The PDK used here is IHP SG13G2 with a modified .lib file: the timing, capacitance and power values were changed, while the .lef, .gds and wire RC files are unchanged. All results below are for the modified .lib, and differ from what the original PDK gives.

===== src/rtl/mp_wb_pkg.sv =====
// Shared types and constants for the mp_wb writeback stage.
// Holds the buffered-entry layout, the default geometry and the split-phase encoding.
package mp_wb_pkg;

    localparam int AW_DEF       = 4;
    localparam bit ZERO_REG_DEF = 1'b1;

    typedef enum logic {
        PH_LO = 1'b0,
        PH_HI = 1'b1
    } phase_t;

    typedef struct packed {
        logic [31:0]       data;
        logic [AW_DEF-1:0] rd;
        logic              wide;
    } wb_entry_t;

endpackage


===== src/rtl/mp_wb_fifo2.sv =====
// Two-entry result buffer for the writeback stage (module wb_fifo2).
// Exposes the head entry plus the destination of the entry queued behind it.
module wb_fifo2
    import mp_wb_pkg::*;
(
    input  logic              clk,
    input  logic              rst_n,
    input  logic              push,
    input  logic              pop,
    input  logic              clear,
    input  wb_entry_t         push_data,
    output wb_entry_t         head,
    output logic [AW_DEF-1:0] second_rd,
    output logic              second_wide,
    output logic [1:0]        cnt
);

    wb_entry_t mem [2];
    logic      rptr;
    logic      wptr;

    always_ff @(posedge clk or negedge rst_n) begin
        if (!rst_n) begin
            cnt  <= 2'd0;
            rptr <= 1'b0;
            wptr <= 1'b0;
        end else if (clear) begin
            cnt  <= 2'd0;
            rptr <= 1'b0;
            wptr <= 1'b0;
        end else begin
            if (push) wptr <= ~wptr;
            if (pop)  rptr <= ~rptr;
            cnt <= cnt + {1'b0, push} - {1'b0, pop};
        end
    end

    // Storage needs no reset: cnt alone decides which slots are meaningful.
    always_ff @(posedge clk) begin
        if (push) mem[wptr] <= push_data;
    end

    assign head        = mem[rptr];
    assign second_rd   = mem[~rptr].rd;
    assign second_wide = mem[~rptr].wide;

endmodule


===== src/rtl/mp_wb.sv =====
// Writeback stage: buffers execute results and serialises them onto a 16-bit
// register-file write port, splitting wide results into low/high writes.
//
//   phase | meaning
//   PH_LO | head is narrow, or wide with its low half still to write
//   PH_HI | wide head's low half done; high half writes next
module mp_wb
    import mp_wb_pkg::*;
#(
    parameter int AW       = AW_DEF,
    parameter bit ZERO_REG = ZERO_REG_DEF
) (
    input  logic                clk,
    input  logic                rst_n,
    input  logic                in_vld,
    output logic                in_rdy,
    input  logic [31:0]         in_data,
    input  logic [AW-1:0]       in_rd,
    input  logic                in_wide,
    input  logic                in_wen,
    input  logic                flush,
    output logic                rf_we,
    output logic [AW-1:0]       rf_waddr,
    output logic [15:0]         rf_wdata,
    output logic                busy,
    output logic [(1<<AW)-1:0]  pend
);

    wb_entry_t     head;
    wb_entry_t     push_data;
    logic [AW-1:0] second_rd;
    logic          second_wide;
    logic [1:0]    cnt;
    phase_t        phase;
    logic          push;
    logic          pop;
    logic          advance;
    logic [AW-1:0] waddr;

    function automatic logic [(1<<AW)-1:0] dest_bits(input logic [AW-1:0] rd,
                                                     input logic wide,
                                                     input logic lo_left);
        logic [(1<<AW)-1:0] b;
        b = '0;
        if (wide) begin
            if (lo_left && !(ZERO_REG && rd[AW-1:1] == '0))
                b[{rd[AW-1:1], 1'b0}] = 1'b1;
            b[{rd[AW-1:1], 1'b1}] = 1'b1;
        end else begin
            b[rd] = 1'b1;
        end
        return b;
    endfunction

    assign in_rdy    = (cnt != 2'd2) && !flush;
    assign push      = in_vld && in_rdy && in_wen && !(ZERO_REG && !in_wide && in_rd == '0);
    assign push_data = '{data: in_data, rd: in_rd, wide: in_wide};
    assign busy      = (cnt != 2'd0);
    assign advance   = busy && !flush;
    assign pop       = advance && (!head.wide || phase == PH_HI);

    wb_fifo2 u_fifo (
        .clk         (clk),
        .rst_n       (rst_n),
        .push        (push),
        .pop         (pop),
        .clear       (flush),
        .push_data   (push_data),
        .head        (head),
        .second_rd   (second_rd),
        .second_wide (second_wide),
        .cnt         (cnt)
    );

    always_comb begin
        waddr = head.rd;
        if (head.wide) waddr = {head.rd[AW-1:1], phase == PH_HI};
    end

    assign rf_waddr = waddr;
    assign rf_wdata = (head.wide && phase == PH_HI) ? head.data[31:16] : head.data[15:0];
    // A suppressed r0 write still spends its cycle so the high half follows in order.
    assign rf_we    = advance && !(ZERO_REG && waddr == '0);

    always_ff @(posedge clk or negedge rst_n) begin
        if (!rst_n) begin
            phase <= PH_LO;
        end else if (flush) begin
            phase <= PH_LO;
        end else if (advance && head.wide) begin
            phase <= (phase == PH_LO) ? PH_HI : PH_LO;
        end
    end

    always_comb begin
        pend = '0;
        if (cnt != 2'd0) pend = pend | dest_bits(head.rd, head.wide, phase == PH_LO);
        if (cnt == 2'd2) pend = pend | dest_bits(second_rd, second_wide, 1'b1);
    end

endmodule


===== config.mk =====
export PLATFORM = ihp-sg13g2
export DESIGN_NAME = mp_wb
export DESIGN_NICKNAME = d
export VERILOG_FILES = /design/src/rtl/mp_wb_pkg.sv /design/src/rtl/mp_wb_fifo2.sv /design/src/rtl/mp_wb.sv
export SDC_FILE = /design/constraint.sdc
export NUM_CORES = 1
export LEC_CHECK = 0
export BUFFER_PORTS_ARGS = -buffer_cell sg13g2_buf_2
export CELL_PAD_IN_SITES_DETAIL_PLACEMENT = 0
export CELL_PAD_IN_SITES_GLOBAL_PLACEMENT = 1
export CORE_ASPECT_RATIO = 0.75
export CORE_MARGIN = 25
export CORE_UTILIZATION = 48
export CTS_BUF_LIST = sg13g2_buf_4 sg13g2_buf_8
export DETAILED_ROUTE_END_ITERATION = 10
export LIB_FILES = /design/modified/sg13g2_stdcell_typ_1p20V_25C.lib
export PLACE_DENSITY = 0.81
export SLEW_MARGIN = 20
export SYNTH_ARGS = -nofsm -noshare
export SYNTH_HDL_FRONTEND = slang
export SYNTH_SLANG_ARGS = --single-unit

===== constraint.sdc =====
create_clock -name clk -period 2.2 [get_ports clk]
set_input_delay 0 -clock clk [delete_from_list [all_inputs] [get_ports clk]]
set_output_delay 0 -clock clk [all_outputs]
set_load 0.03 [all_outputs]

===== ihp-sg13g2_excerpts/config.mk =====
# From ihp-sg13g2/config.mk (excerpt)
# The design's config.mk overrides what is set with ?=.
export DONT_USE_CELLS += \
sg13g2_lgcp_1 \
sg13g2_sighold \
sg13g2_slgcp_1 \
sg13g2_dfrbp_2
export IO_PLACER_V ?= Metal2
export IO_PLACER_H ?= Metal3
export CORE_MARGIN ?= 17.5
export PLACE_DENSITY ?= 0.65
export MIN_ROUTING_LAYER    ?= Metal2
export MAX_ROUTING_LAYER    ?= Metal5

===== ihp-sg13g2_excerpts/tech.lef =====
# From ihp-sg13g2/lef/sg13g2_tech.lef (excerpt)
LAYER Metal1
  TYPE ROUTING ;
  DIRECTION HORIZONTAL ;
  PITCH 0.42 ;
  WIDTH 0.16 ;
END Metal1
LAYER Metal2
  TYPE ROUTING ;
  DIRECTION VERTICAL ;
  PITCH 0.48 ;
  WIDTH 0.20 ;
END Metal2
LAYER Metal3
  TYPE ROUTING ;
  DIRECTION HORIZONTAL ;
  PITCH 0.42 ;
  WIDTH 0.20 ;
END Metal3
LAYER Metal4
  TYPE ROUTING ;
  DIRECTION VERTICAL ;
  PITCH 0.48 ;
  WIDTH 0.20 ;
END Metal4
LAYER Metal5
  TYPE ROUTING ;
  DIRECTION HORIZONTAL ;
  PITCH 0.42 ;
  WIDTH 0.20 ;
END Metal5
# From ihp-sg13g2/lef/sg13g2_stdcell.lef (excerpt)
SITE CoreSite
  CLASS CORE ;
  SIZE 0.48 BY 3.78 ;
END CoreSite

===== ihp-sg13g2_excerpts/setRC.tcl =====
# From ihp-sg13g2/setRC.tcl (excerpt)
# kohm/um and pF/um, for estimates until the routed wires are extracted.
set_layer_rc -layer Metal2 -resistance 2.53519E-03 -capacitance 1.69121E-04
set_layer_rc -layer Metal3 -resistance 1.54329E-03 -capacitance 1.82832E-04
set_layer_rc -layer Metal4 -resistance 6.31424E-04 -capacitance 1.66454E-04
set_layer_rc -layer Metal5 -resistance 6.84051E-04 -capacitance 8.57431E-05
set_wire_rc -signal -resistance 2.07259E-03 -capacitance 1.73072E-04
set_wire_rc -clock -resistance 2.48603E-03 -capacitance 1.44812E-04

===== ihp-sg13g2_excerpts/modified/cells.lib =====
/* modified .lib: these are not the original PDK's values */
/* Excerpt of the modified library that the flow read. It holds, for a selection of cell families,
   the type with the most total area after synthesis (run 1). Some cells of the worst setup path
   after synthesis (run 1) are included. Some of that path's arcs have their delay table, with only
   the index points near the path's slews and loads. Of an arc's conditions, only those that set its
   delay on the path are kept. Further tables are examples, with their first few index points only.
   Other cells, attributes and tables are omitted. */
/* /design/modified/sg13g2_stdcell_typ_1p20V_25C.lib (modified) */
library (sg13g2_stdcell_typ_1p20V_25C) {
  delay_model : table_lookup;
  capacitive_load_unit (1,pf);
  leakage_power_unit : "1pW";
  time_unit : "1ns";
  voltage_unit : "1V";
  nom_voltage : 1.2;
  power_lut_template (POWER_7x7ds1) {
    variable_1 : input_transition_time;
    variable_2 : total_output_net_capacitance;
  }
  lu_table_template (TIMING_DELAY_7x7ds1) {
    variable_1 : input_net_transition;
    variable_2 : total_output_net_capacitance;
  }
  power_lut_template (passive_POWER_7x1ds1) {
    variable_1 : input_transition_time;
  }
  cell (sg13g2_a21oi_1) {
    area : 9.072;
    cell_leakage_power : 132.793;
    pin (Y) {
      direction : "output";
      function : "!((A1*A2)+B1)";
      timing () {
        related_pin : "A1";
        timing_sense : negative_unate;
        timing_type : combinational;
        cell_rise (TIMING_DELAY_7x7ds1) {
          index_1 ("0.0186, 0.0966");
          index_2 ("0.001, 0.0234");
          values ( \
            "0.0544158, 0.207295", \
            "0.0842714, 0.244948" \
          );
        }
      }
    }
    pin (A1) {
      direction : "input";
      capacitance : 0.00268239;
    }
    pin (A2) {
      direction : "input";
      capacitance : 0.00271405;
    }
    pin (B1) {
      direction : "input";
      capacitance : 0.00256168;
    }
  }
  cell (sg13g2_and2_1) {
    area : 9.072;
    cell_leakage_power : 126.601;
    pin (X) {
      direction : "output";
      function : "(A*B)";
      timing () {
        related_pin : "A";
        timing_sense : positive_unate;
        timing_type : combinational;
        cell_rise (TIMING_DELAY_7x7ds1) {
          index_1 ("0.0186, 0.0966, 0.174");
          index_2 ("0.001, 0.0234");
          values ( \
            "0.0709383, 0.144538", \
            "0.105381, 0.180022", \
            "0.127984, 0.203509" \
          );
        }
      }
    }
    pin (A) {
      direction : "input";
      capacitance : 0.00216118;
    }
    pin (B) {
      direction : "input";
      capacitance : 0.0021557;
    }
  }
  cell (sg13g2_buf_1) {
    area : 7.2576;
    pin (X) {
      direction : "output";
      function : "A";
      timing () {
        related_pin : "A";
        timing_sense : positive_unate;
        timing_type : combinational;
        cell_fall (TIMING_DELAY_7x7ds1) {
          index_1 ("0.0186, 0.0966, 0.174");
          index_2 ("0.001, 0.0234, 0.039, 0.0648, 0.108");
          values ( \
            "0.0848443, 0.173705, 0.229866, 0.32227, 0.476795", \
            "0.137625, 0.228839, 0.285107, 0.377585, 0.532129", \
            "0.169728, 0.263177, 0.31962, 0.412345, 0.566826" \
          );
        }
      }
    }
    pin (A) {
      direction : "input";
      capacitance : 0.00219549;
    }
  }
  cell (sg13g2_buf_8) {
    area : 23.5872;
    cell_leakage_power : 1011.33;
    pin (X) {
      direction : "output";
      function : "A";
    }
    pin (A) {
      direction : "input";
      capacitance : 0.00830881;
    }
  }
  cell (sg13g2_dfrbpq_1) {
    area : 48.9888;
    cell_leakage_power : 775.984;
    pin (Q) {
      direction : "output";
      function : "IQ";
      timing () {
        related_pin : "CLK";
        timing_sense : non_unate;
        timing_type : rising_edge;
        cell_rise (TIMING_DELAY_7x7ds1) {
          index_1 ("0.0186, 0.0966");
          index_2 ("0.001, 0.0234");
          values ( \
            "0.248536, 0.352274", \
            "0.308274, 0.412926" \
          );
        }
      }
    }
    pin (CLK) {
      direction : "input";
      capacitance : 0.00265889;
      internal_power () {
        rise_power (passive_POWER_7x1ds1) {
          index_1 ("0.0186, 0.0966, 0.174");
          values ( \
            "0.0111573, 0.0107671, 0.0107938" \
          );
        }
      }
    }
    pin (D) {
      direction : "input";
      capacitance : 0.00136284;
    }
    pin (RESET_B) {
      direction : "input";
      capacitance : 0.00488319;
    }
    ff (IQ,IQN) {
      clear : "RESET_B'";
      clocked_on : "CLK";
      next_state : "D";
    }
  }
  cell (sg13g2_inv_1) {
    area : 5.4432;
    cell_leakage_power : 49.1425;
    pin (Y) {
      direction : "output";
      function : "!(A)";
      timing () {
        related_pin : "A";
        timing_sense : negative_unate;
        timing_type : combinational;
        cell_rise (TIMING_DELAY_7x7ds1) {
          index_1 ("0.0186, 0.0966");
          index_2 ("0.001, 0.0234");
          values ( \
            "0.0302301, 0.124798", \
            "0.0585551, 0.187247" \
          );
        }
      }
    }
    pin (A) {
      direction : "input";
      capacitance : 0.00252336;
    }
  }
  cell (sg13g2_mux2_1) {
    area : 18.144;
    cell_leakage_power : 214.315;
    pin (X) {
      direction : "output";
      function : "(!S*A0)+(S*A1)";
      timing () {
        related_pin : "A1";
        timing_sense : positive_unate;
        timing_type : combinational;
        cell_fall (TIMING_DELAY_7x7ds1) {
          index_1 ("0.0186, 0.0966, 0.174");
          index_2 ("0.001, 0.0234");
          values ( \
            "0.103783, 0.183792", \
            "0.137682, 0.218748", \
            "0.163388, 0.246727" \
          );
        }
      }
      timing () {
        related_pin : "S";
        timing_sense : negative_unate;
        timing_type : combinational;
        when : "(A0 * !A1)";
        cell_fall (TIMING_DELAY_7x7ds1) {
          index_1 ("0.0966, 0.174");
          index_2 ("0.001, 0.0234");
          values ( \
            "0.184031, 0.254657", \
            "0.206795, 0.277294" \
          );
        }
      }
      internal_power () {
        related_pin : "S";
        rise_power (POWER_7x7ds1) {
          index_1 ("0.0186, 0.0966, 0.174");
          index_2 ("0.001, 0.0234, 0.039");
          values ( \
            "0.00662604, 0.00690388, 0.00692396", \
            "0.00655936, 0.00682311, 0.00686574", \
            "0.00653659, 0.00674865, 0.00679362" \
          );
        }
      }
    }
    pin (A0) {
      direction : "input";
      capacitance : 0.00233566;
    }
    pin (A1) {
      direction : "input";
      capacitance : 0.00242307;
    }
    pin (S) {
      direction : "input";
      capacitance : 0.00424226;
    }
  }
  cell (sg13g2_nand3b_1) {
    area : 12.7008;
    pin (Y) {
      direction : "output";
      function : "!(!A_N*B*C)";
      timing () {
        related_pin : "A_N";
        timing_sense : positive_unate;
        timing_type : combinational;
        cell_fall (TIMING_DELAY_7x7ds1) {
          index_1 ("0.174, 0.3294, 0.6408");
          index_2 ("0.001, 0.0234, 0.039");
          values ( \
            "0.199597, 0.41626, 0.563489", \
            "0.243414, 0.459817, 0.606976", \
            "0.302517, 0.518861, 0.665724" \
          );
        }
      }
    }
    pin (A_N) {
      direction : "input";
      capacitance : 0.00157802;
    }
    pin (B) {
      direction : "input";
      capacitance : 0.00211089;
    }
    pin (C) {
      direction : "input";
      capacitance : 0.00212279;
    }
  }
  cell (sg13g2_nand4_1) {
    area : 10.8864;
    cell_leakage_power : 104.392;
    pin (Y) {
      direction : "output";
      function : "!(A*B*C*D)";
    }
    pin (A) {
      direction : "input";
      capacitance : 0.00203843;
    }
    pin (B) {
      direction : "input";
      capacitance : 0.00213734;
    }
    pin (C) {
      direction : "input";
      capacitance : 0.00215064;
    }
    pin (D) {
      direction : "input";
      capacitance : 0.00212953;
    }
  }
  cell (sg13g2_nor2_1) {
    area : 7.2576;
    cell_leakage_power : 92.0451;
    pin (Y) {
      direction : "output";
      function : "!(A+B)";
      timing () {
        related_pin : "A";
        timing_sense : negative_unate;
        timing_type : combinational;
        cell_rise (TIMING_DELAY_7x7ds1) {
          index_1 ("0.0186, 0.0966");
          index_2 ("0.001, 0.0234");
          values ( \
            "0.0453037, 0.18675", \
            "0.0708594, 0.220363" \
          );
        }
      }
    }
    pin (A) {
      direction : "input";
      capacitance : 0.00264539;
    }
    pin (B) {
      direction : "input";
      capacitance : 0.00253958;
    }
  }
  cell (sg13g2_o21ai_1) {
    area : 9.072;
    cell_leakage_power : 208.956;
    pin (Y) {
      direction : "output";
      function : "!((A1+A2)*B1)";
      timing () {
        related_pin : "A1";
        timing_sense : negative_unate;
        timing_type : combinational;
        cell_rise (TIMING_DELAY_7x7ds1) {
          index_1 ("0.0186, 0.0966");
          index_2 ("0.0234, 0.039");
          values ( \
            "0.333204, 0.493166", \
            "0.381488, 0.541871" \
          );
        }
      }
      internal_power () {
        related_pin : "B1";
        rise_power (POWER_7x7ds1) {
          index_1 ("0.0186, 0.0966");
          index_2 ("0.001, 0.0234");
          values ( \
            "0.00126008, 0.0016422", \
            "0.00114597, 0.00146658" \
          );
        }
      }
    }
    pin (A1) {
      direction : "input";
      capacitance : 0.00296696;
    }
    pin (A2) {
      direction : "input";
      capacitance : 0.00293973;
    }
    pin (B1) {
      direction : "input";
      capacitance : 0.00282447;
    }
  }
  cell (sg13g2_or4_1) {
    area : 14.5152;
    cell_leakage_power : 106.734;
    pin (X) {
      direction : "output";
      function : "(A+B+C+D)";
      timing () {
        related_pin : "A";
        timing_sense : positive_unate;
        timing_type : combinational;
        cell_rise (TIMING_DELAY_7x7ds1) {
          index_1 ("0.0186, 0.0966");
          index_2 ("0.001, 0.0234, 0.039");
          values ( \
            "0.0695765, 0.141307, 0.186817", \
            "0.113949, 0.185522, 0.231048" \
          );
        }
      }
    }
    pin (A) {
      direction : "input";
      capacitance : 0.00248434;
    }
    pin (B) {
      direction : "input";
      capacitance : 0.00239726;
    }
    pin (C) {
      direction : "input";
      capacitance : 0.00236581;
    }
    pin (D) {
      direction : "input";
      capacitance : 0.002287;
    }
  }
  cell (sg13g2_tiehi) {
    area : 7.2576;
    cell_leakage_power : 100.454;
    pin (L_HI) {
      direction : "output";
      function : "1";
    }
  }
  cell (sg13g2_xnor2_1) {
    area : 14.5152;
    cell_leakage_power : 319.418;
    pin (Y) {
      direction : "output";
      function : "!(A^B)";
      timing () {
        related_pin : "A";
        timing_sense : non_unate;
        timing_type : combinational;
        cell_rise (TIMING_DELAY_7x7ds1) {
          index_1 ("0.0186, 0.0966");
          index_2 ("0.001, 0.0234, 0.039");
          values ( \
            "0.0777864, 0.266573, 0.395176", \
            "0.117171, 0.312574, 0.441697" \
          );
        }
      }
    }
    pin (A) {
      direction : "input";
      capacitance : 0.00427256;
    }
    pin (B) {
      direction : "input";
      capacitance : 0.00386712;
    }
  }
}

Results with the modified .lib:
# After elaboration in Yosys (flattened, before gate mapping)
# Memories as Yosys holds them, arrays and structs flattened.
# Index checks and enable logic that the tools add are counted.
# op_classes
addsub	2
magnitude_cmp	12
n_eq_ne	2
muxes	35
n_bitwise	6
n_reduce_logical	32
# op_table
cell	count
2-to-1 mux 16 bit	10
bitwise OR 16 bit	3
less-than comparator 4 x 5 -> 1 bit (second input constant)	6
2-to-1 mux 15 bit	2
>= comparator 4 x 1 -> 1 bit (second input constant)	6
logical AND 1 bit	17
2-to-1 mux 1 bit	16
demux 1 bit (select 3 bit)	4
demux 1 bit (select 4 bit)	2
logical NOT 4 bit	2
nonzero test 2 bit	4
logical NOT 1 bit	6
logical NOT 3 bit	2
inverter 1 bit	3
adder 2 x 1 -> 2 bit	1
== test 2 bit (second input constant)	1
2-to-1 mux 2 bit	1
!= test 2 bit (second input constant)	1
subtractor 2 x 1 -> 2 bit	1
logical OR 1 bit	1
# totals
reg_bits	5
ramBits	74
output_inout_bits	39
memories	1
# memory_table
name	words	width	read_ports	rd_clocked_by_memory_dff	wr	line	text
u_fifo.mem	2	37	2	0	1	mp_wb_fifo2.sv:18	wb_entry_t mem [2];

# Logic depth before layout (Yosys ltp)
# Gate-level depths: netlist (run 1).
# An unclocked memory read counts as a cell.
# logic_depth
ltp_word	14
depth_mapped	8
depth_no_buf	5

# Modules after synthesis
# A second synthesis (run 1) with hierarchy kept.
# unflattened
cells_unflattened	320
hier_area_um2	7645.8
# modules_own_cells
module	instances	cells_each	area_per_inst_um2	seq_area_each_um2
wb_fifo2	1	223	6490.1	3821.1
mp_wb	1	97	1155.7	49.0

# Least setup slack after synthesis (run 1)
# No wires, ideal clock.
# synth_path
path_type	register -> output
start	memory u_fifo.mem[1][0] (netlist name)
end	output pend[12]
t_arrival_ns	1.714
required_ns	2.200
setup_slack_ns	0.486
path_stages_with_launch	7
n_path_buf	2
cell_sequence	dfrbpq_1 > mux2_1 > mux2_1 > buf_1 > nand3b_1 > buf_1 > o21ai_1
# synth_rtl
element	line	text
from (decl)	mp_wb_fifo2.sv:18	
to (decl)	mp_wb.sv:26	output logic [(1<<AW)-1:0] pend

# Worst setup path after layout (run 1)
# layout_path
start	register u_fifo.rptr
end	output pend[5]
# layout_via
elab_chain_len	11
elab_cells_between_ends	30
cone_classes	8 x order compare; 13 x mux; 4 x bitwise; 4 x reduce/logical; 1 x memory
# layout_rtl
element	line	text
from (decl)	mp_wb_fifo2.sv:19	logic rptr;
from (signal assigned)	mp_wb_fifo2.sv:33	if (pop) rptr <= ~rptr;
inverter 1 bit	mp_wb_fifo2.sv:44, mp_wb_fifo2.sv:45	
memory read (2 x 37 bit) (*)	--	
less-than comparator 4 x 5 -> 1 bit (implied by the code) or >= comparator 4 x 1 -> 1 bit (tied branches)	mp_wb.sv:48	b[{rd[AW-1:1], 1'b1}] = 1'b1;
logical AND 1 bit (implied by the code)	mp_wb.sv:48	
2-to-1 mux 1 bit (implied by the code)	mp_wb.sv:48	
demux 1 bit (select 3 bit)	mp_wb.sv:48	
bitwise OR 16 bit (no line)	--	
2-to-1 mux 16 bit	mp_wb.sv:45	if (wide) begin
2-to-1 mux 16 bit	mp_wb.sv:98	if (cnt == 2'd2) pend = pend | dest_bits(second_rd, second_wide, 1'b1);
bitwise OR 16 bit	mp_wb.sv:98	
2-to-1 mux 16 bit (*)	mp_wb.sv:98	
# Every way passes the cells marked *; elsewhere a longest branch is shown, timed or not. The select of a mux whose other input is x is not followed.

# Cells and area after synthesis (run 1), for the excerpt's cell types
# synth_cell_usage
cell	count	area_um2
dfrbpq_1	79	3870.1
mux2_1	83	1506.0
o21ai_1	20	181.4
buf_8	7	165.1
nand4_1	10	108.9
a21oi_1	8	72.6
nor2_1	10	72.6
buf_1	8	58.1
or4_1	4	58.1
nand3b_1	4	50.8
and2_1	3	27.2
inv_1	4	21.8
xnor2_1	1	14.5
tiehi	1	7.3
other types (17)	83	1382.6
all cells	325	7596.9

# Worst setup path after synthesis (run 1), arc by arc
# No wires, ideal clock.
# synth_path_start
path_type	register -> output
launch_clk_at_ns	0.0000
# synth_path_arcs
cell	pins	edge_in_out	input_slew_ns	load_cap_pF	cell_delay_ns	t_out_ns
dfrbpq_1	CLK->Q	rise->rise	0.0000	0.0170	0.3084	0.3084
mux2_1	S->X	rise->fall	0.1252	0.0024	0.1968	0.5052
mux2_1	A1->X	fall->fall	0.0370	0.0022	0.1160	0.6212
buf_1	A->X	fall->fall	0.0356	0.0416	0.2511	0.8723
nand3b_1	A_N->Y	fall->fall	0.2158	0.0022	0.2227	1.0950
buf_1	A->X	fall->fall	0.1025	0.0114	0.1826	1.2776
o21ai_1	A1->Y	fall->rise	0.0752	0.0300	0.4361	1.7137
# synth_capture
t_arrival_ns	1.7137
required_ns	2.2000
setup_slack_ns	0.4863

Results with the modified .lib:
==> results summary, run 1 <==
The simple-gate portion of the synthesized area came out at 0.100. The number of global-route vias before repair came out at ~3400. The synthesized design contains between 70 and 80 register bits.

The power per standard cell area came out at approximately 410 mW/mm^2. Routability-driven placement finished with a final weighted congestion of just over 0.5. The Metal4 routed wirelength came out at roughly 250 microns. Sorting the synthesized cells by how often they occur yields sg13g2_mux2_1 (83), sg13g2_dfrbpq_1 (79), sg13g2_o21ai_1 (20). The overall fraction of global-route tracks in use is 0.0650.

The routed length on Metal3 is about 6600 microns. The minimum setup slack after placement is around 0.23 ns. The maximum number of pins on one net before global-route repair came out at 17. The slowest stage of the critical path belongs to the cell sg13g2_dfrbpq_2.

Setup repair after global routing could not meet its margin everywhere. Subtracting the final worst setup slack from the clock period gives 2.15 ns. The worst clock skew is roughly 0.014 ns. Fill cells in the final layout number approximately 730. The DRC violation count after routing is 0. The checks that failed: fanout limit. The worst-case hold slack came out at ~0.035 ns. The level count of the clock H-tree came out at 4. The buffering stage count on the worst path with inverters included is 2. The number of violations of the max-capacitance limit is 0. The number of placed instances with taps included came out at 480. The compound-gate portion of the synthesized area came to 0.0423. The required time reported for the critical path endpoint is 2.20 ns. Among cell families on the critical path, the largest total delay comes from buffers and inverters. The share of the synthesized area in the top cell type is 0.509.

From bottom edge to top edge, the die measures about 160 microns. The type of the worst setup path is reg2out. Across the placement rows, the number of tap cells is 0. The placeable core region came out at ~0.015 sq mm. The proportion of synthesized area in mux cells is 0.278. The sequential fraction of the synthesis area came out at 0.509. The least setup slack across all paths after layout came out at 0.0454 ns. Using the TritonRoute via totals, the vias-per-cell ratio works out to 5.61. The first routing iteration left around 130 violations. The static leakage is roughly 0.67 uW. The largest fanout of any net on the critical path is 8. The routed length on Metal2 is approximately 8000 microns. For this run, the number of Yosys warnings is 1.

The signal on the critical path passes through buf_2 > nand3b_1 > o21ai_1 > nand3_1 > o21ai_1 > buf_2. The diode insertion count for antenna repair is 0. The mapped netlist covers between 0.007 and 0.008 sq mm. The number of max-fanout violations in the final report is 1.

The post-detailed-routing wire length is around 15000 microns. The final setup violation count is 0. The run finished, with violations left. The fraction of layout cells with a size suffix above 1 came out at 0.221.

The total power came out at between 4000 and 5000 uW. The initial antenna violation count came out at 0. The peak supply drop is 5260 uV. The clock-pin slew on the worst setup and hold paths is 0.05 ns. The die is a little under 200 microns wide. Counting instances, the worst hold path has a depth of 4. The routed via count is slightly above 3000.

Dividing the detail-routed wire length by the instance count gives 27.9 microns. Data on the critical path arrives at its endpoint at between 2 and 2.5 ns. The first global-routing pass estimated about 23000 microns of wire. The largest family of logic cells by synthesized area is multiplexers. The worst-case clock buffer depth is 2. The instance count of the mapped netlist came out at ~330. Counting distinct cell types in the post-synthesis netlist gives 31. Relative to the synthesized area, the layout overhead comes to 29.2%.

The worst setup path is captured at a primary output. The clock network latency to the later pin of the worst-skew pair is 0.39 ns. For this run, the detailed router's first-pass iteration total came to 4.

The min-delay analysis places its worst path in the category in2reg. The largest single stage delay on the critical path is 0.40 ns. The hold violation count in the final report is 0.

In this run the count of I/O pins placed on the die edge is just over 80. The die covers 0.0310 sq mm. For the worst flop-to-flop path, the logic depth is 5. The number of stages on the worst setup path is 6. The worst setup path is launched from a flip-flop. The post-synthesis area per instance came out at 23.4 sq um. The non-filler instance count after layout came out at approximately 540. The maximum clock frequency came out at between 0.4 and 0.5 GHz. The remaining antenna violation count is 0. TritonCTS created 17 clock buffers. Of the available clock period, the critical path in the final layout requires 0.979. At the end of the flow, the number of nets in the layout was slightly below 600.

The number of sinks handled by clock tree synthesis is ~80. sg13g2_dfrbpq_1 takes more of the synthesized area than any other cell. The final global-route overflow total came out at 0.

The number of pins with negative max-slew slack in the final report was 0. TritonCTS built the clock tree. The worst relative slew slack came out at 0.820. Sorting the synthesized cells by area gives the leading types as sg13g2_dfrbpq_1 (51%), sg13g2_mux2_1 (20%), sg13g2_mux4_1 (8.0%). The placed wire-length estimate came out at between 10000 and 15000 microns. In the synthesized netlist the dominant register cell turns out to be sg13g2_dfrbpq_1. After floorplanning, the core was divided into 28 placement rows. The clock root buffer is sg13g2_buf_8.

The xor and xnor area share after synthesis came out at 0.00191. The slew at the pin with the worst max-slew slack is ~0.45 ns. The starting density of the core came out at 0.497.

The cell with the most instances after synthesis is sg13g2_mux2_1. The quantity of I/O buffers inserted on ports is 80.
## sequential cells by signal, summed over array words and instances, names as in the netlist
register	cells
phase	1
u_fifo.cnt	2
u_fifo.mem	74
u_fifo.rptr	1
u_fifo.wptr	1
## cell usage in the layout, fill, tap and decap left out, types with 4 or more instances in the layout
master | netlist | final
sg13g2_buf_2 | 1 | 85
sg13g2_mux2_1 | 83 | 83
sg13g2_dfrbpq_1 | 79 | 78
sg13g2_tiehi | 1 | 74
sg13g2_dlygate4sd3_1 | 0 | 38
sg13g2_buf_8 | 7 | 26
sg13g2_o21ai_1 | 20 | 20
sg13g2_mux4_1 | 16 | 16
sg13g2_buf_1 | 8 | 16
sg13g2_nand3_1 | 11 | 11
sg13g2_nand2_1 | 11 | 10
sg13g2_nand4_1 | 10 | 10
sg13g2_nor2_1 | 10 | 9
sg13g2_a21oi_1 | 8 | 8
sg13g2_nor3_1 | 8 | 8
sg13g2_nand2b_1 | 9 | 8
sg13g2_inv_1 | 4 | 5
sg13g2_nor2b_1 | 4 | 4
sg13g2_nand3b_1 | 4 | 4
sg13g2_or4_1 | 4 | 4
## timing repair
item / 4_1_cts / 5_1_grt
endpoints found under the hold margin: 79 / 0
setup buffers: 1 / 2
hold buffers: 38 / 0
pin swaps: 4 / 4
setup endpoints to repair: 15 / 24
resized for setup: 6 / 10
## cell type report
| cell class | count | area [sq um] | share of cell area |
|---|---|---|---|
| Clock buffer | 17 | 401 | 0.0409 |
| Clock inverter | 1 | 5.44 | 0.000555 |
| Inverter | 6 | 39.9 | 0.00407 |
| Multi-Input combinational cell | 213 | 3230 | 0.329 |
| Sequential cell | 79 | 3870 | 0.394 |
| Tie cell | 74 | 537 | 0.0547 |
| Timing Repair Buffer | 149 | 1730 | 0.177 |
## metal layers
layer,global-route usage,vias up,share of wire
Metal1,-,1632,-
Metal2,0.162,1332,0.54
Metal3,0.104,60,0.44
Metal4,0,0,0.017
Metal5,0,-,0
## per-stage QoR
| step | utilization | cell area [sq um] | TNS, ns |
|---|---|---|---|
| global placement | 0.568 | 8690 | 0 |
| CTS | 0.637 | 9740 | 0 |
| global route | 0.642 | 9820 | -1.39 |
| detailed placement | 0.568 | 8690 | 0 |
| floorplan | - | 8130 | 0 |
| finish | 0.642 | 9820 | 0 |
## final timing paths
kind                                         from                end  slack (ns)
worst min register to register  u_fifo.mem[1][19]  u_fifo.mem[1][19]        0.46
min in group asynchronous                   rst_n      u_fifo.cnt[1]        0.57
worst min-delay path                       in_wen        u_fifo.wptr        0.04
max in group asynchronous                   rst_n        u_fifo.wptr        1.60
worst max-delay path                  u_fifo.rptr            pend[5]        0.05
worst max register to register      u_fifo.cnt[0]   u_fifo.mem[0][1]        0.19
## cell families after synthesis
logic type             after synthesis
AND/OR/NAND/NOR                     80
other                                1
XOR/XNOR                             1
multiplexers                        99
buffers and inverters               32
AO/OA/AOI/OAI                       33
flip-flops                          79
## tightest hold or removal path, cell delays in order
cell and delay (ns):
sg13g2_buf_2 0.10, sg13g2_and4_1 0.11, sg13g2_nand3b_1 0.08, sg13g2_a21oi_1 0.07
## power by group
part	internal (uW)	switching, uW	total, uW
logic	348	356	704
registers	2310	113	2420
clock network	599	348	948
No activity file was read; power rests on OpenSTA's default activity.
==> run 2: changes to the inputs <==
--- a/config.mk
+++ b/config.mk
@@ -13,4 +13,5 @@
 export CORE_UTILIZATION = 48
 export CTS_BUF_LIST = sg13g2_buf_4 sg13g2_buf_8
+export CTS_CLUSTER_SIZE = 5
 export DETAILED_ROUTE_END_ITERATION = 10
 export LIB_FILES = /design/modified/sg13g2_stdcell_typ_1p20V_25C.lib
==> constraint.sdc (replaced) <==
create_clock -name clk -period 2.2 [get_ports clk]
set_input_delay 0.33 -clock clk [delete_from_list [all_inputs] [get_ports clk]]
set_output_delay 0.33 -clock clk [all_outputs]
set_load 0.03 [all_outputs]
Results with the modified .lib:
==> run 2 against run 1 <==
The run ends with fanout limit, setup timing unresolved. Design area is 3.1% lower. Combinational power increased by 4.4%. Clock power up 0.7%. Clock-buffer cell count unchanged. Hold slack better by 0.17 ns. Register-to-register slack better by 0.10 ns. Sequential share of layout area up 1.3 points. Global-route usage shrank 0.35 points. Final cell count decreased by 5.0%. First-iteration DRC count decreased by 13%. Worst setup slack worse by 0.28 ns. Largest cell class unchanged. Largest power group unchanged.
==> results summary, run 2 (same netlist as run 1, synthesis figures left out) <==
The run finished, with violations left. The checks that failed: fanout limit, setup timing. 0 antenna diodes ended up in the layout. The hold buffer count at CTS is 0. In this run the critical register-to-register path is captured at u_fifo.mem[1][13]. The level count of the clock H-tree came out at 4. The detailed router finished its first iteration with approximately 120 violations. The largest registers in the layout are u_fifo.mem (74), u_fifo.cnt (2). The power per standard cell area is ~430 mW/mm^2. The setup slack of the worst register-to-register path is roughly 0.29 ns. The number of tap cells inserted is 0. The sequential fraction of design power is 0.588. The required time reported for the critical path endpoint came out at around 1.9 ns.

The global placer's final weighted congestion came out at approximately 0.51. At the pin with the least slew margin, the transition time is 0.409 ns. The worst setup path is captured at a primary output. Ranked by flip-flop count, first place goes to u_fifo.mem.

The site row count is 28. The quantity of I/O buffers inserted on ports came out at 80. The worst setup path is of the reg2out kind. The post-detailed-routing wire length came out at about 14000 microns. The portion of total power attributed to combinational logic is 0.179. After detailed routing, the number of remaining DRC violations is 0. In this run the worst setup path terminates at pend[8]. The post-route cell area came out at between 0.009 and 0.01 sq mm. The starting density of the core came out at 0.497.

Measured along the y axis, the die boundary spans between 150 and 200 microns. TritonCTS built the clock tree. For the worst-skew pair, the clock arrives at the later sink with an insertion delay of between 0.3 and 0.4 ns.

The minimum setup slack after placement is 0.133 ns. The CTS buffer count is 17. The horizontal die dimension came out at 195 microns. The final layout net count is approximately 560. In the layout the commonest cells are sg13g2_mux2_1 (80), sg13g2_dfrbpq_1 (77), sg13g2_tiehi (74). The number of global-route vias before repair is around 3200. The floorplan step defined a die boundary enclosing 0.0310 sq mm. The final global-route overflow total is 0.

The net switching power figure came out at 823 uW. The worst setup path is launched from a flip-flop. Of the total power, the share spent switching nets is 0.200. The internal portion of the total power is 3280 uW. The library cell used most frequently in the layout, excluding fill and tap cells, is sg13g2_mux2_1.

The number of pins with negative max-slew slack in the final report is 0. The first-pass GRT wire length is between 20000 and 25000 microns. The peak supply drop came out at roughly 4400 uV.

The placed wire-length estimate came out at ~11000 microns. The shortest period the worst path allows is ~2.4 ns. In this run the worst hold path is classified as in2reg. The average wire per cell in the routed design came out at 27.8 microns.

The cell sitting at the root of the clock tree is a sg13g2_buf_8. The worst clock skew is approximately 0.0036 ns. The layout overhead on the synthesized area is 25.2%. The hold violation count in the final report came to 0. The number of max-fanout violations in the final report is 1.

The standard cell area after detailed placement came out at around 0.0087 sq mm. The startpoint identified for the worst register-to-register timing path is u_fifo.cnt[0]. The remaining antenna violation count came out at 0. The worst hold path passes through 2 cells.

The first-pass iteration count of the detailed router came out at 4. Across every metal layer, demand over resource in global routing totals 0.0615. The fraction of layout cells with a size suffix above 1 is 0.260.

Summing over every cut layer, the via total after detailed routing is about 2900. The worst relative slew slack is 0.837. The largest fanout of any net on the critical path is 7.

The maximum clock frequency is about 0.41 GHz. The final setup violation count came out at 31. The static leakage came out at around 0.7 uW. The worst reg2reg path depth is 6. The arrival time at the worst endpoint is 2.10 ns. The number of sinks handled by clock tree synthesis is 79. Setup repair after global routing could not meet its margin everywhere. The least setup slack across all paths after layout is -0.235 ns. The clock-pin slew on the worst setup and hold paths is ~0.050 ns. The placeable core region came out at between 0.015 and 0.02 sq mm. Pin placement for this block handled 81 I/O pins. The share of total power dissipated in the clock network is 0.233. The maximum number of pins on one net before global-route repair came out at 17. The share of the clock period used by the worst path after layout came out at 1.11. The initial antenna violation count is 0.

Max-cap violations in this run came to 0. The worst-case clock buffer depth is 2. The mean number of vias per cell came out at ~5.6. The critical path starts at u_fifo.rptr.

The flip-flop count of the largest register after layout is 74.
[run 2: metal layers]
| metal | vias up | share of wire | GRT usage | wire (microns) |
|---|---|---|---|---|
| Metal5 | - | 0 | 0 | 0 |
| Metal3 | 14 | 0.45 | 0.104 | 6430 |
| Metal2 | 1277 | 0.54 | 0.146 | 7760 |
| Metal1 | 1574 | - | - | - |
| Metal4 | 0 | 0.0036 | 0 | 51 |
[run 2: how the worst min path moves through the flow]
stage,startpoint,to,slack (ns)
2_1_floorplan,u_fifo.mem[0][21],u_fifo.mem[0][21],0.42
3_3_place_gp,u_fifo.mem[0][22],u_fifo.mem[0][22],0.44
3_5_place_dp,u_fifo.mem[0][16],u_fifo.mem[0][16],0.44
4_1_cts,in_data[11],u_fifo.mem[0][16],0.18
5_1_grt,in_data[11],u_fifo.mem[1][16],0.16
6_report,in_data[11],u_fifo.mem[0][16],0.20
[run 2: repair_timing]
action | CTS | global route
endpoints found under the setup margin | 31 | 33
pin swaps | 11 | 12
resized for setup | 42 | 4
setup buffers | 9 | 1
[run 2: final cells by class]
cell class,instances,area [sq um]
fill,773,5780
sequential,79,3870
multi-input combinational,213,3250
timing repair buffer,122,1400
tie,74,537
clock buffer,17,401
inverter,6,36.3
clock inverter,1,5.44
[run 2: per-stage QoR]
step	power [uW]	instances	util	setup TNS, ns	hold WS [ns]
after floorplan	2870	398	-	0	0.424
after global placement	3080	484	0.571	0	0.439
after detailed placement	3100	484	0.571	0	0.442
after CTS	4120	511	0.620	-2.02	0.179
after global routing	4270	512	0.622	-9.28	0.159
final	4110	512	0.622	-3.71	0.205
[run 2: power groups by stage]
stage / sequential, uW / combinational, uW / clock, uW
after floorplan: 2400 / 471 / 0
after global placement: 2440 / 642 / 0
after detailed placement: 2450 / 648 / 0
after CTS: 2420 / 729 / 976
after global routing: 2440 / 800 / 1030
final: 2420 / 735 / 955
[run 2: critical path, cell delays in order, from the launching register on]
cell and delay, ns:
sg13g2_dfrbpq_2 0.32, sg13g2_buf_8 0.15, sg13g2_buf_16 0.13, sg13g2_nand2b_1 0.19, sg13g2_o21ai_1 0.27, sg13g2_nand2b_1 0.20, sg13g2_o21ai_1 0.19, sg13g2_buf_2 0.26
==> run 3: changes to the inputs <==
- SETUP_SLACK_MARGIN: default -> 0.02
Results with the modified .lib:
==> run 3 against run 2 <==
The flow still finishes with violations (fanout limit, setup timing). Clock power barely moved. Global-route usage did not move. Utilization did not move. First-iteration DRC count rose by 1.7%. Sequential power barely moved. Hold slack barely moved. Routed wire length rose by 0.11%. Non-clock buffer count did not move. Flip-flop and latch count did not move. Critical path type unchanged. Critical endpoint unchanged. Largest power group unchanged.
==> results summary, run 3 (same netlist as run 1, synthesis figures left out) <==
The flip-flop count of the largest register after layout came out at 74. During placement, the flow inserted port buffers numbering 80. The class of the most critical hold timing path is in2reg.

The type of the worst setup path is reg2out. In this run, the number of DRC markers left after iteration 0 of detailed routing was around 120. The power per standard cell area is roughly 430 mW/mm^2. The final global-route overflow total is 0.

The worst clock skew is between 0.003 and 0.004 ns. The setup slack of the worst register-to-register path came out at a little under 0.3 ns. The final reports fail on fanout limit, setup timing. The layout overhead on the synthesized area came out at 25.2%. At the worst endpoint, the arrival time is 2.08 ns. The number of tap cells inserted is 0. The starting density of the core is 0.497. The post-detailed-routing wire length came out at about 14000 microns. The clock net in this run drives a total of 79 sinks. The die is 195 microns wide. The number of placed instances with taps included came out at 484. The placeable core region is between 0.015 and 0.02 sq mm. Max-cap violations in this run came to 0. The maximum number of pins on one net before global-route repair is 17. The hold buffer count at CTS is 0. The required time reported for the critical path endpoint is approximately 1.9 ns. Detailed routing placed a total of around 58 microns of wire on Metal4. The top cell types in the final layout, fill and taps aside, are sg13g2_mux2_1 (80), sg13g2_dfrbpq_1 (77), sg13g2_tiehi (74).

Based on the critical path, the design can be clocked at up to 0.415 GHz. The CTS buffer count is 17. The fraction of layout cells with a size suffix above 1 is 0.260. The placed wire-length estimate is around 11000 microns. a little over 80 I/O pins were placed.

The highest routing layer actually used is Metal4. The most common library cell in the layout ignoring fill and taps is sg13g2_mux2_1. In this run the most critical hold path is launched from in_data[11]. The critical path starts at u_fifo.rptr. The DRC violation count after routing is 0. The number of pins with negative max-slew slack in the final report came out at 0. Counting the fill cells in the layout gives 773.

The number of max-fanout violations in the final report is 1. Dividing the detail-routed wire length by the instance count gives 27.8 microns. The first-pass iteration count of the detailed router came out at 4.

The first global-routing pass estimated between 20000 and 25000 microns of wire. The routed length on Metal3 came out at around 6400 microns. The largest fanout of any net on the critical path came out at 7. The global placer's final weighted congestion is a little over 0.5. The remaining antenna violation count is 0. The routed length on Metal2 is 7770 microns. The shortest period the worst path allows came out at 2.41 ns. At the placement stage, the worst setup path has a slack of 0.133 ns. The startpoint identified for the worst register-to-register timing path is u_fifo.cnt[0]. The site row count came out at 28. Setup violations remaining at the end of the flow were counted as 31. The number of global-route vias before repair is around 3200. The clock network latency to the later pin of the worst-skew pair is 0.38 ns. The tree is rooted in a sg13g2_buf_8. The static leakage is just under 0.7 uW. The overall die height came out at around 160 microns. More flip-flops sit in one register than any other, and that register is u_fifo.mem. In the finished design, the share of the clock period the worst path needs comes to 1.10.

The initial antenna violation count came to 0. The largest registers in the layout are u_fifo.mem (74), u_fifo.cnt (2). Final hold analysis gives a worst-case slack of approximately 0.2 ns.

The hold-critical path depth is 2. The overall fraction of global-route tracks in use came out at 0.0615. The worst reg2reg path depth came out at 6. The sequential cells in the finished layout cover a total of about 0.0039 sq mm. Dividing the detail-routed via count by the number of cells gives between 5 and 6. Once layout is complete, the cells apart from fillers number ~510. The least setup slack across all paths after layout is -0.210 ns.

The diode insertion count for antenna repair is 0. Setup repair after global routing could not meet its margin everywhere. The worst setup path is captured at a primary output. The level count of the clock H-tree is 4.

The hold violation count in the final report is 0. The detailed router placed ~2800 vias in this run. The multi-input logic area came out at 0.00325 sq mm. The slew at the pin with the worst max-slew slack came out at 0.413 ns.

The flow ran to the end, but the final reports show violations. STA classifies the critical path startpoint as a flip-flop. Clock-pin slew was measured on the worst setup and hold paths at roughly 0.05 ns. The total negative slack for setup checks is -3.57 ns. The worst relative slew slack came out at 0.835. The worst-case clock buffer depth came out at 2.

The total power came out at between 4000 and 5000 uW. TritonCTS built the clock tree. The final layout net count is roughly 560. The area of the die came out at slightly above 0.03 sq mm. The peak supply drop is about 4400 uV.
## run 3: cell counts in the layout (fill, tap and decap cells not counted)
Identical to the previous run, type by type.
## run 3: final timing paths
check / to
hold reg to reg: u_fifo.mem[0][16]
setup / recovery: pend[8]
min in group asynchronous: u_fifo.cnt[0]
hold / removal: u_fifo.mem[0][16]
setup reg to reg: u_fifo.mem[1][13]
max in group asynchronous: phase
## run 3: power by group
part / total (uW) / switching [uW] / internal [uW]
registers: 2420 / 107 / 2310
logic: 735 / 359 / 375
clock network: 958 / 358 / 599
total: 4110 / 825 / 3280
## run 3: worst max-delay path, cell delays in order (launching register included)
cell and delay, ns:
sg13g2_dfrbpq_2 0.32, sg13g2_buf_8 0.15, sg13g2_buf_16 0.13, sg13g2_nand2b_1 0.18, sg13g2_o21ai_1 0.25, sg13g2_nand2b_1 0.20, sg13g2_o21ai_1 0.19, sg13g2_buf_2 0.26
## run 3: per-stage QoR
stage / util / area, sq um
CTS: 0.620 / 9480
global placement: 0.571 / 8740
detailed placement: 0.571 / 8740
finish: 0.622 / 9510
global route: 0.622 / 9510
floorplan: - / 8130
## run 3: layout make-up
class / instances / area share
multi-input combinational: 213 / 0.342
inverter: 6 / 0.00382
clock buffer: 17 / 0.0422
tie: 74 / 0.0565
timing repair buffer: 122 / 0.148
clock inverter: 1 / 0.000572
sequential: 79 / 0.407
## run 3: routing by layer
metal	global-route usage	vias to the layer above
Metal3	0.104	20
Metal2	0.146	1257
Metal1	-	1571
Metal5	0	-
Metal4	0	0
## run 3: timing repair
action,4_1_cts,5_1_grt
resized for setup,42,4
setup buffers,9,1
endpoints found under the setup margin,32,34
pin swaps,11,12
